`config.mk`:
```
export PLATFORM = ihp-sg13g2
export DESIGN_NAME = queue_ctrl
export DESIGN_NICKNAME = d
export VERILOG_FILES = /design/src/rtl/queue_ctrl.sv
export SDC_FILE = /design/constraint.sdc
export NUM_CORES = 1
export LEC_CHECK = 0
export BUFFER_PORTS_ARGS = -buffer_cell sg13g2_buf_4
export CELL_PAD_IN_SITES_DETAIL_PLACEMENT = 1
export CELL_PAD_IN_SITES_GLOBAL_PLACEMENT = 1
export CORE_MARGIN = 20
export CORE_UTILIZATION = 37
export DETAILED_ROUTE_END_ITERATION = 16
export GPL_TIMING_DRIVEN = 1
export PLACE_DENSITY_LB_ADDON = 0.1
export SLEW_MARGIN = 20
export SYNTH_ARGS = -nofsm -noshare
export SYNTH_HDL_FRONTEND = slang
export SYNTH_SLANG_ARGS = --single-unit
```
`constraint.sdc`:
```
create_clock -name clock_1MHz -period 1.2 [get_ports clock_1MHz]
set_clock_uncertainty 0.2 [all_clocks]
set_input_delay 0.12 -clock clock_1MHz [delete_from_list [all_inputs] [get_ports clock_1MHz]]
set_output_delay 0.12 -clock clock_1MHz [all_outputs]
set_load 0.005 [all_outputs]
```
`src/rtl/queue_ctrl.sv`:
```
// Sequencer between the word deserializer and the word queue: issues single-cycle
// enqueue/dequeue commands, at most one per two cycles, with dequeue taking priority.
module queue_ctrl #(
  parameter int unsigned WORD_W = 8,
  parameter int unsigned DEPTH  = 8,
  parameter int unsigned LEN_W  = 4
) (
  input  logic              clock_1MHz,
  input  logic              rst,
  input  logic              deser_valid_in,
  input  logic [WORD_W-1:0] deser_data_in,
  output logic              deser_ack_out,
  input  logic              dequeue_in,
  input  logic [LEN_W-1:0]  q_len_in,
  input  logic [WORD_W-1:0] q_data_in,
  output logic              q_enqueue_out,
  output logic              q_dequeue_out,
  output logic [WORD_W-1:0] q_data_out,
  output logic              status_out,
  output logic [WORD_W-1:0] data_out,
  output logic              data_valid_out,
  output logic              underflow_out
);

  localparam logic [LEN_W-1:0] DEPTH_L = LEN_W'(DEPTH);

  typedef enum logic [1:0] {
    S_IDLE   = 2'd0,
    S_ENQ    = 2'd1,
    S_DEQ    = 2'd2,
    S_SETTLE = 2'd3
  } state_t;

  state_t            r_state;
  state_t            w_state_nxt;
  logic              r_deq_prev;
  logic              r_deq_pending;
  logic              r_enq;
  logic              r_deq;
  logic              r_underflow;
  logic [WORD_W-1:0] r_q_data;
  logic [WORD_W-1:0] r_data;

  logic w_deq_rise;
  logic w_has_room;
  logic w_not_empty;
  logic w_enq_nxt;
  logic w_deq_nxt;
  logic w_uf_nxt;
  logic w_pend_clr;

  assign w_deq_rise  = dequeue_in & ~r_deq_prev;
  assign w_has_room  = (q_len_in < DEPTH_L);
  assign w_not_empty = (q_len_in != '0);

  // State register
  always_ff @(posedge clock_1MHz or posedge rst) begin
    if (rst) r_state <= S_IDLE;
    else     r_state <= w_state_nxt;
  end

  // Next state and next-cycle pulse decode; dequeue outranks enqueue in IDLE
  always_comb begin
    w_state_nxt = r_state;
    w_enq_nxt   = 1'b0;
    w_deq_nxt   = 1'b0;
    w_uf_nxt    = 1'b0;
    w_pend_clr  = 1'b0;
    case (r_state)
      S_IDLE: begin
        if (r_deq_pending && w_not_empty) begin
          w_state_nxt = S_DEQ;
          w_deq_nxt   = 1'b1;
          w_pend_clr  = 1'b1;
        end else if (r_deq_pending) begin
          w_uf_nxt    = 1'b1;
          w_pend_clr  = 1'b1;
        end else if (deser_valid_in && w_has_room) begin
          w_state_nxt = S_ENQ;
          w_enq_nxt   = 1'b1;
        end
      end
      S_ENQ:    w_state_nxt = S_SETTLE;
      S_DEQ:    w_state_nxt = S_SETTLE;
      S_SETTLE: w_state_nxt = S_IDLE;
      default:  w_state_nxt = S_IDLE;
    endcase
  end

  // Registered pulses, data holding registers and dequeue request tracking
  always_ff @(posedge clock_1MHz or posedge rst) begin
    if (rst) begin
      r_deq_prev    <= 1'b1;
      r_deq_pending <= 1'b0;
      r_enq         <= 1'b0;
      r_deq         <= 1'b0;
      r_underflow   <= 1'b0;
      r_q_data      <= '0;
      r_data        <= '0;
    end else begin
      r_deq_prev  <= dequeue_in;
      r_enq       <= w_enq_nxt;
      r_deq       <= w_deq_nxt;
      r_underflow <= w_uf_nxt;
      if (w_deq_rise)      r_deq_pending <= 1'b1;
      else if (w_pend_clr) r_deq_pending <= 1'b0;
      if (w_enq_nxt) r_q_data <= deser_data_in;
      if (w_deq_nxt) r_data   <= q_data_in;
    end
  end

  assign q_enqueue_out  = r_enq;
  assign deser_ack_out  = r_enq;
  assign q_dequeue_out  = r_deq;
  assign data_valid_out = r_deq;
  assign underflow_out  = r_underflow;
  assign q_data_out     = r_q_data;
  assign data_out       = r_data;
  assign status_out     = (r_state == S_IDLE) && w_has_room;

endmodule
```
* Yosys cells after proc, flatten, opt, wreduce, memory -nomap -nowiden
Cells that the tools add are included.
** Word-level totals
- Register bits after elaboration :: 23
- Input port bits :: 24
- Output and inout port bits :: 22
- Logic and storage cells :: 41
** Operators by class
- Order comparisons :: 1
- Equality and inequality tests :: 5
- Muxes and demuxes :: 17
- Bitwise gates (word level) :: 2
- Reductions and logical operators :: 8
** Operator list (count)
- 1-bit two-way mux :: 13
- 2-bit two-way mux :: 3
- 3-bit inequality test, second input constant :: 2
- 2-bit case mux with 3 select lines :: 1
- 2-bit == test, second input constant :: 2
- 4-bit < comparator, second input constant :: 1
- 4-bit nonzero test :: 1
- 1-bit logical AND :: 3
- 2-bit by 1-bit == test with 1-bit output, second input constant :: 1
- 2-bit logical NOT :: 1
- 2-bit AND reduction :: 1
- 2-bit nonzero test :: 1
- 2-bit OR reduction :: 1
- 1-bit AND :: 1
- 1-bit inverter :: 1

* Depth between registers and ports, before layout
Gate-level depths: netlist of the first run.
- Word-level depth :: 6
- Gate-level depth with buffers :: 4
- Gate-level depth less buffers :: 3

* Least setup slack after synthesis of the first run
OpenSTA, ideal clock, no wires.
- Kind :: input-to-reg
- Start :: input q_len_in[3]
- End :: register r_data[0], in the netlist data_out[0]
- Setup time :: 122 ps
- Arrival time :: 644 ps
- Data required time :: 878 ps
- Path slack :: 235 ps
- Stages on the path :: 4
- Path buffers :: 1
- Cells stage by stage :: or4_1 -> nand3_1 -> buf_8 -> mux2_1
** Between the ends
- Word-level cells in the longest chain between the ends :: 4
** Ends and longest elaborated chain
- start, declared :: RTL line 14 : input logic [LEN_W-1:0] q_len_in,
- 4-bit nonzero test :: RTL line 54 : assign w_not_empty = (q_len_in != '0);
- 1-bit logical AND :: RTL line 71 : if (r_deq_pending && w_not_empty) begin
- 1-bit two-way mux :: RTL line 71
- 1-bit two-way mux :: RTL line 69 : case (r_state)
- end signal, assigned :: RTL line 108 : if (w_deq_nxt) r_data <= q_data_in;
- end, declared :: RTL line 42 : logic [WORD_W-1:0] r_data;
No other way between the ends.
A chain may end at the register's enable or synchronous reset.

* Final worst setup path of the first run
- Start :: input deser_valid_in
- End :: register r_state[0]
** Between the ends
- Word-level cells in the longest chain between the ends :: 3
** Ends and longest elaborated chain
- start, declared :: RTL line 10 : input logic deser_valid_in,
- 1-bit logical AND :: RTL line 78 : end else if (deser_valid_in && w_has_room) begin
- 3-bit inequality test (no line)
- 2-bit AND reduction (no line)
- end signal, assigned :: RTL line 59 : else r_state <= w_state_nxt;
- end, declared :: RTL line 34 : state_t r_state;
No other way between the ends.

==> results of run 1 <==
[power by group]
part / switching (mW) / total, mW / internal (mW)
clock: 0.166 / 0.252 / 0.0861
sequential: 0.131 / 1.61 / 1.47
combinational: 0.221 / 0.773 / 0.552
total: 0.518 / 2.63 / 2.11
[state kept, by name (all words and copies together), names as in the netlist]
signal          count
underflow_out       1
q_data_out          8
data_out            8
data_valid_out      1
r_deq_pending       1
deser_ack_out       1
r_state             2
r_deq_prev          1
[cell type report]
cell class | count | area (um2)
clock inverter | 1 | 5.443
fill | 222 | 1305
multi-input combinational | 29 | 410.1
inverter | 6 | 32.66
clock buffer | 5 | 45.36
sequential | 23 | 1130
timing repair buffer | 72 | 1049
[path summary, 6_finish.rpt]
| check | cells after the start | slack (ns) | end |
|---|---|---|---|
| setup / recovery | 5 | 0.04 | r_state[0] |
| hold / removal | 4 | 0.03 | r_state[1] |
| setup reg to reg | 4 | 0.05 | r_state[0] |
| hold reg to reg | 1 | 0.10 | r_state[1] |
| max in group asynchronous | 3 | 0.47 | q_data_out[3] |
| min in group asynchronous | 2 | 0.05 | q_data_out[2] |
[cells by family (layout without fill, tap and decap cells)]
| family | count (synthesis) | in the layout | share of synthesized area (%) |
|---|---|---|---|
| muxes | 16 | 16 | 17.96 |
| DFF | 23 | 23 | 69.70 |
| AOI/OAI and AO/OA | 5 | 5 | 2.916 |
| buffers and inverters | 10 | 84 | 4.938 |
| and+or+nand+nor | 8 | 8 | 4.489 |
[synthesized netlist by cell type (all sizes together)]
| master | n |
|---|---|
| nand3 | 2 |
| inv | 6 |
| a22oi | 1 |
| or2 | 1 |
| mux2 | 16 |
| dfrbpq | 23 |
| or4 | 1 |
| nor2 | 3 |
| buf | 4 |
| a21oi | 4 |
| nor3 | 1 |
[worst register-to-register path, stage delays in order, from the launching register on]
cell	delay [ns]
dfrbpq_1	0.23
or2_1	0.12
a21oi_1	0.04
dlygate4sd3_1	0.39
a21oi_1	0.06
[per-layer routing]
| layer | track usage (%) | up-vias | share of wire, % |
|---|---|---|---|
| Metal5 | 0 | - | 0 |
| Metal4 | 0 | 0 | 1.0 |
| Metal3 | 6.880 | 6 | 37 |
| Metal2 | 16.26 | 313 | 62 |
| Metal1 | - | 377 | - |
[timing repair]
item | CTS | global route
hold buffers | 20 | 0
resized for setup | 0 | 2
endpoints found under the hold margin | 20 | 0
setup endpoints to repair | 0 | 1
setup buffers | 0 | 2
==> results by group, run 1 <==
Pwr
  – PwrDens: 984.4 mW/mm2
  – Static Leak: 97.96 nW
  – VDD IR-drop max: 5.234 mV
  – Total Power: 2.631 mW

Drt
  – DRC errors left: 0
  – Vias: about 700
  – Metal3 WL: 1501 um
  – WL Metal4: 42 um
  – WL Metal2: 2501 um
  – Drt total wl: 4046 um
  – Avg WL per Cell: 29.75 um
  – Initial drt markers: 23
  – Via-per-instance ratio: 5.118
  – TritonRoute pass-1 iters: 4
  – Final antenna-violating net count: 0

Synth
  – Mean post-synth cell area: between 20 and 30 um2
  – Synth top area share: between 60% and 70%
  – Cell count after synthesis: a little over 60
  – Flops & latches, synth: 23
  – Syn Std Cell Area: 0.001617 mm2
  – Yosys warns: 1
  – Synth area leaders: dfrbpq_1 (70%), mux2_1 (18%), a21oi_1 (2.2%), inv_1 (2.0%), buf_8 (1.5%)
  – Synth area leader: dfrbpq_1
  – Unique cell type count in the Yosys netlist: 13
  – Syn Nets: 86
  – Seq/Total Area, Yosys: 69.70%

Clock tree
  – CTS tree: done
  – Bufs on Longest Clock Path: 2
  – CTS Sinks: 23
  – Worst skew pair latency: ~0.21 ns
  – Clk root buf: buf_2
  – H-tree levels: 2
  – Clock transition at path regs: roughly 0.07 ns
  – CTS Buf Count: 5

Timing
  – Final setup margin: 0.04153 ns
  – Max-fanout violation count: 0
  – Final Hold Viols: 0
  – FMAX: 863.2 MHz
  – Tmin final: between 1 and 1.5 ns
  – Setup TNS: 0 ns
  – Hold WS: between 0.03 and 0.04 ns
  – Slew margin rel.: 91.17%
  – Final setup violation count: 0
  – Worst Max-Slew Pin Slew: 0.2215 ns
  – Max-slew violation count: 0
  – Final period util: between 90% and 100%

Setup path
  – Top Family by Delay on Critical Path: buffers and inverters
  – Critical-path cell list: dlygate4sd3_1 -> buf_4 -> a21oi_1 -> dlygate4sd3_1 -> a21oi_1
  – Crit path launch type: primary input
  – Worst Path Arrival: ~1.1 ns
  – CP Launch Point: deser_valid_in
  – Slowest CP cell: dlygate4sd3_1
  – R2R Path Start: r_state[0]
  – CP Buf/Inv Count: 3
  – CP Max Fanout: 2
  – CP required: 1.09 ns
  – Critical Path End Type: flip-flop
  – CP Class: primary input to flip-flop
  – Largest stage delay, worst path: 0.39 ns

Run
  – Max Cap Violations: 0

Status
  – Outcome: completed

Worst hold path
  – HP Class: primary input to flip-flop
  – Hold Startpoint: q_len_in[1]

Floorplanning
  – Tap cells: 0
  – Std-Cell Rows: 16
  – Die area: 0.01126 mm2
  – Initial Util: between 40% and 50%
  – I/O pin count: 46
  – Die Ht: between 100 and 150 um
  – Core area: slightly below 0.004 mm2
  – Die Span X: 106.1 um

Place
  – Port bufs: 45
  – RePlAce Congestion: 0.5035
  – HPWL Detailed: 2987 um
  – Placed Instances: 108
  – Placed instance area: 0.002277 mm2
  – Dpl ws: 0.08542 ns

Finish
  – Area growth syn-to-layout: 65.32%
  – Fraction of layout cells with a size suffix above 1: 39.71%
  – Most common library cell in the layout ignoring fill and taps: buf_4
  – Fin area: 0.002673 mm2
  – Most frequent cells in the layout: buf_4 (45), dfrbpq_1 (21), dlygate4sd3_1 (20), mux2_1 (16), inv_1 (7)
  – N_diodes: 0
  – Finished Layout Cells: between 100 and 150
  – Fin nets: 161
  – Fin util: between 60 and 70%

Global routing
  – Global route overflow: 0
  – Number of global-route vias before repair: 773
  – Largest net degree at the start of global routing: 9
  – Initial antenna violation count: 0
  – Overall Global Routing Usage: 5.466%
  – First-pass GRT wire length: 6069 um
(Power assumes the default switching activity.)
==> inputs of run 2 (changes only) <==
- ABC_AREA: unset -> 1
- CORE_UTILIZATION: 37 -> 36
==> run 2 against run 1 <==
  * Sequential share of layout area is 2.2 points lower
  * Critical path type unchanged
  * Non-clock buffer count is 2 higher
  * Largest power group unchanged
  * Largest cell class unchanged
  * Combinational power is 8.0% lower
  * Synthesized cell count is 61% higher
  * First-iteration DRC count is 26% higher
  * Clock power is 4% lower
  * Worst setup slack better by 0.013 ns
==> results by group, run 2 <==
Status
  – Outcome: completed

Floorplanning
  – Std-Cell Rows: 17 (+1)
  – Tap cells: 0 (unchanged)
  – I/O pin count: 46 (unchanged)
  – Core area: 0.004442 mm2 (+12%)
  – Initial Util: 39.09% (-1.6 points)
  – Die Ht: 109.5 um (+3.2%)
  – Die Span X: 109.5 um (+3.2%)
  – Die area: 0.01198 mm2 (+6.4%)

Timing
  – Hold WS: 0.04159 ns (+0.007631 ns)
  – Tmin final: 1.145 ns (-0.01341 ns)
  – Worst Max-Slew Pin Slew: 0.1685 ns (-0.05294 ns)
  – Final setup margin: 0.05494 ns (+0.01341 ns)
  – FMAX: 873.3 MHz (+1.2%)
  – Slew margin rel.: 93.28% (+2.1 points)
  – Setup TNS: 0 ns (unchanged)
  – Max-fanout violation count: 0 (unchanged)
  – Final period util: 95.42% (-1.1 points)
  – Max-slew violation count: 0 (unchanged)
  – Final setup violation count: 0 (unchanged)
  – Final Hold Viols: 0 (unchanged)
  – RSZ-0062 raised after global routing: false

Setup path
  – Crit path launch type: primary input
  – CP Class: primary input to flip-flop
  – CP required: 1.08 ns (about the same)
  – CP Max Fanout: 8 (+6)
  – Worst Path Arrival: 1.03 ns (-0.02 ns)
  – Critical Path End Type: flip-flop

Global routing
  – First-pass GRT wire length: 6501 um (+7.1%)
  – Global route overflow: 0 (unchanged)
  – Largest net degree at the start of global routing: 9 (unchanged)
  – Overall Global Routing Usage: 5.012% (-0.45 points)
  – Number of global-route vias before repair: 994 (+29%)
  – Initial antenna violation count: 0 (unchanged)

Drt
  – Metal3 WL: 1743 um (+16%)
  – Avg WL per Cell: 23.79 um (-20%)
  – Initial drt markers: 29 (+26%)
  – Final antenna-violating net count: 0 (unchanged)
  – DRC errors left: 0 (unchanged)
  – Vias: 871 (+25%)
  – Via-per-instance ratio: 4.949 (-3.3%)
  – TritonRoute pass-1 iters: 4 (unchanged)
  – Drt total wl: 4187 um (+3.5%)
  – WL Metal4: 17 um (-60%)
  – WL Metal2: 2425 um (-3.0%)

Synth
  – Seq/Total Area, Yosys: 64.89% (-4.8 points)
  – Syn Std Cell Area: 0.001736 mm2 (+7.4%)
  – Mean post-synth cell area: 17.36 um2 (-33%)
  – Top post-synthesis cells by count: nand2_1 (36), dfrbpq_1 (23), nand3_1 (16)
  – Synth area leader: dfrbpq_1
  – Flops & latches, synth: 23 (unchanged)
  – Cell count after synthesis: 100 (+61%)
  – Synth area leaders: dfrbpq_1 (65%), nand2_1 (15%), nand3_1 (8.4%), nor2_1 (2.5%), inv_1 (2.2%)
  – Yosys warns: 1 (unchanged)
  – Unique cell type count in the Yosys netlist: 12 (-1)
  – Syn Nets: 124 (+44%)
  – Cell with the most instances after synthesis: nand2_1
  – Synth top area share: 64.89% (-4.8 points)
  – Top FF cell, synth: dfrbpq_1

Place
  – RePlAce Congestion: 0.5195 (+3.2%)
  – Dpl ws: 0.09521 ns (+0.009783 ns)
  – Port bufs: 45 (unchanged)
  – HPWL Detailed: 3204 um (+7.3%)

Finish
  – Most common library cell in the layout ignoring fill and taps: buf_4
  – Area growth syn-to-layout: 61.86%
  – Most frequent cells in the layout: buf_4 (45), nand2_1 (35), dfrbpq_1 (23), dlygate4sd3_1 (19), nand3_1 (16)
  – Fraction of layout cells with a size suffix above 1: 35.23% (-4.5 points)
  – Fillers: 278 (+25%)
  – N_diodes: 0 (unchanged)
  – Fin nets: 201 (+25%)

Pwr
  – Static Leak: 110.7 nW (+13%)
  – VDD IR-drop max: 5.116 mV (-2.3%)
  – Total Power: 2.500 mW (-5.0%)
  – PwrDens: 889.5 mW/mm2 (-9.6%)

Clock tree
  – Clock transition at path regs: 0.07 ns (about the same)
  – CTS tree: done
  – Clk root buf: buf_2
  – Bufs on Longest Clock Path: 2 (unchanged)
  – CTS Sinks: 23 (unchanged)
  – Worst skew pair latency: 0.20 ns (about the same)
  – CTS Buf Count: 5 (unchanged)
  – H-tree levels: 2 (unchanged)

Run
  – Max Cap Violations: 0 (unchanged)

Worst hold path
  – HP Class: primary input to async pin
## run 2: cell types whose count changed in the layout (fill, tap and decap cells not counted), sizes merged, moves of 2 or more
| cell | change |
|---|---|
| nor2 | +3 |
| a21oi | -3 |
| inv | +2 |
| buf | +3 |
| mux2 | -16 |
| nand2 | +38 |
| nand3 | +14 |
## run 2: final cells by class
type | count | area, um2 | area share (%)
Sequential cell | 23 | 1127 | 40.09
Timing Repair Buffer | 74 | 1045 | 37.19
Multi-Input combinational cell | 65 | 538.9 | 19.17
Inverter | 8 | 48.99 | 1.743
Clock buffer | 5 | 45.36 | 1.614
Clock inverter | 1 | 5.443 | 0.1937
## run 2: metrics by stage
stage	instances	utilization [%]	instance area, um2
after floorplan	100	-	1736
after global placement	151	54.90	2439
after detailed placement	151	54.90	2439
after CTS	176	63.03	2800
after global routing	176	63.28	2811
final	176	63.28	2811
## run 2: what timing repair did
| action | 4_1_cts | 5_1_grt |
|---|---|---|
| resized for setup | 0 | 4 |
| hold buffers | 19 | 0 |
| endpoints found under the setup margin | 0 | 14 |
| endpoints found under the hold margin | 19 | 0 |
| setup buffers | 0 | 0 |
## run 2: cell families after synthesis
family | count (synthesis) | synth area share (%)
and+or+nand+nor | 63 | 29.57
AOI/OAI and AO/OA | 2 | 1.045
DFF | 23 | 64.89
buffers and inverters | 12 | 4.493
## run 2: path summary, 6_finish.rpt
check                          startpoint             to  slack [ns]  cells past startpoint
min in group clock_1MHz       q_len_in[1]    data_out[5]        0.05                      5
setup / recovery           deser_valid_in  q_data_out[5]        0.05                      8
setup reg to reg            r_deq_pending    data_out[6]        0.11                      6
max in group asynchronous             rst     r_state[0]        0.55                      3
hold reg to reg               data_out[1]    data_out[1]        0.10                      2
hold / removal                        rst    data_out[6]        0.04                      2
## run 2: critical path, cell delays in order
cell,delay (ns)
dlygate4sd3_1,0.36
buf_4,0.09
inv_1,0.04
nor3_2,0.11
nand2_2,0.07
buf_1,0.14
nand2_1,0.06
nand2_1,0.05
## run 2: routing by layer
layer,global-route usage [%],vias up,part of all wire [%]
Metal3,7.624,6,42
Metal1,-,487,-
Metal4,0,0,0.41
Metal5,0,-,0
Metal2,13.15,378,58
## run 2: power breakdown
| part | internal, mW | switching [mW] | total [mW] |
|---|---|---|---|
| sequential | 1.43 | 0.120 | 1.55 |
| combinational | 0.429 | 0.282 | 0.711 |
| clock | 0.0860 | 0.156 | 0.242 |
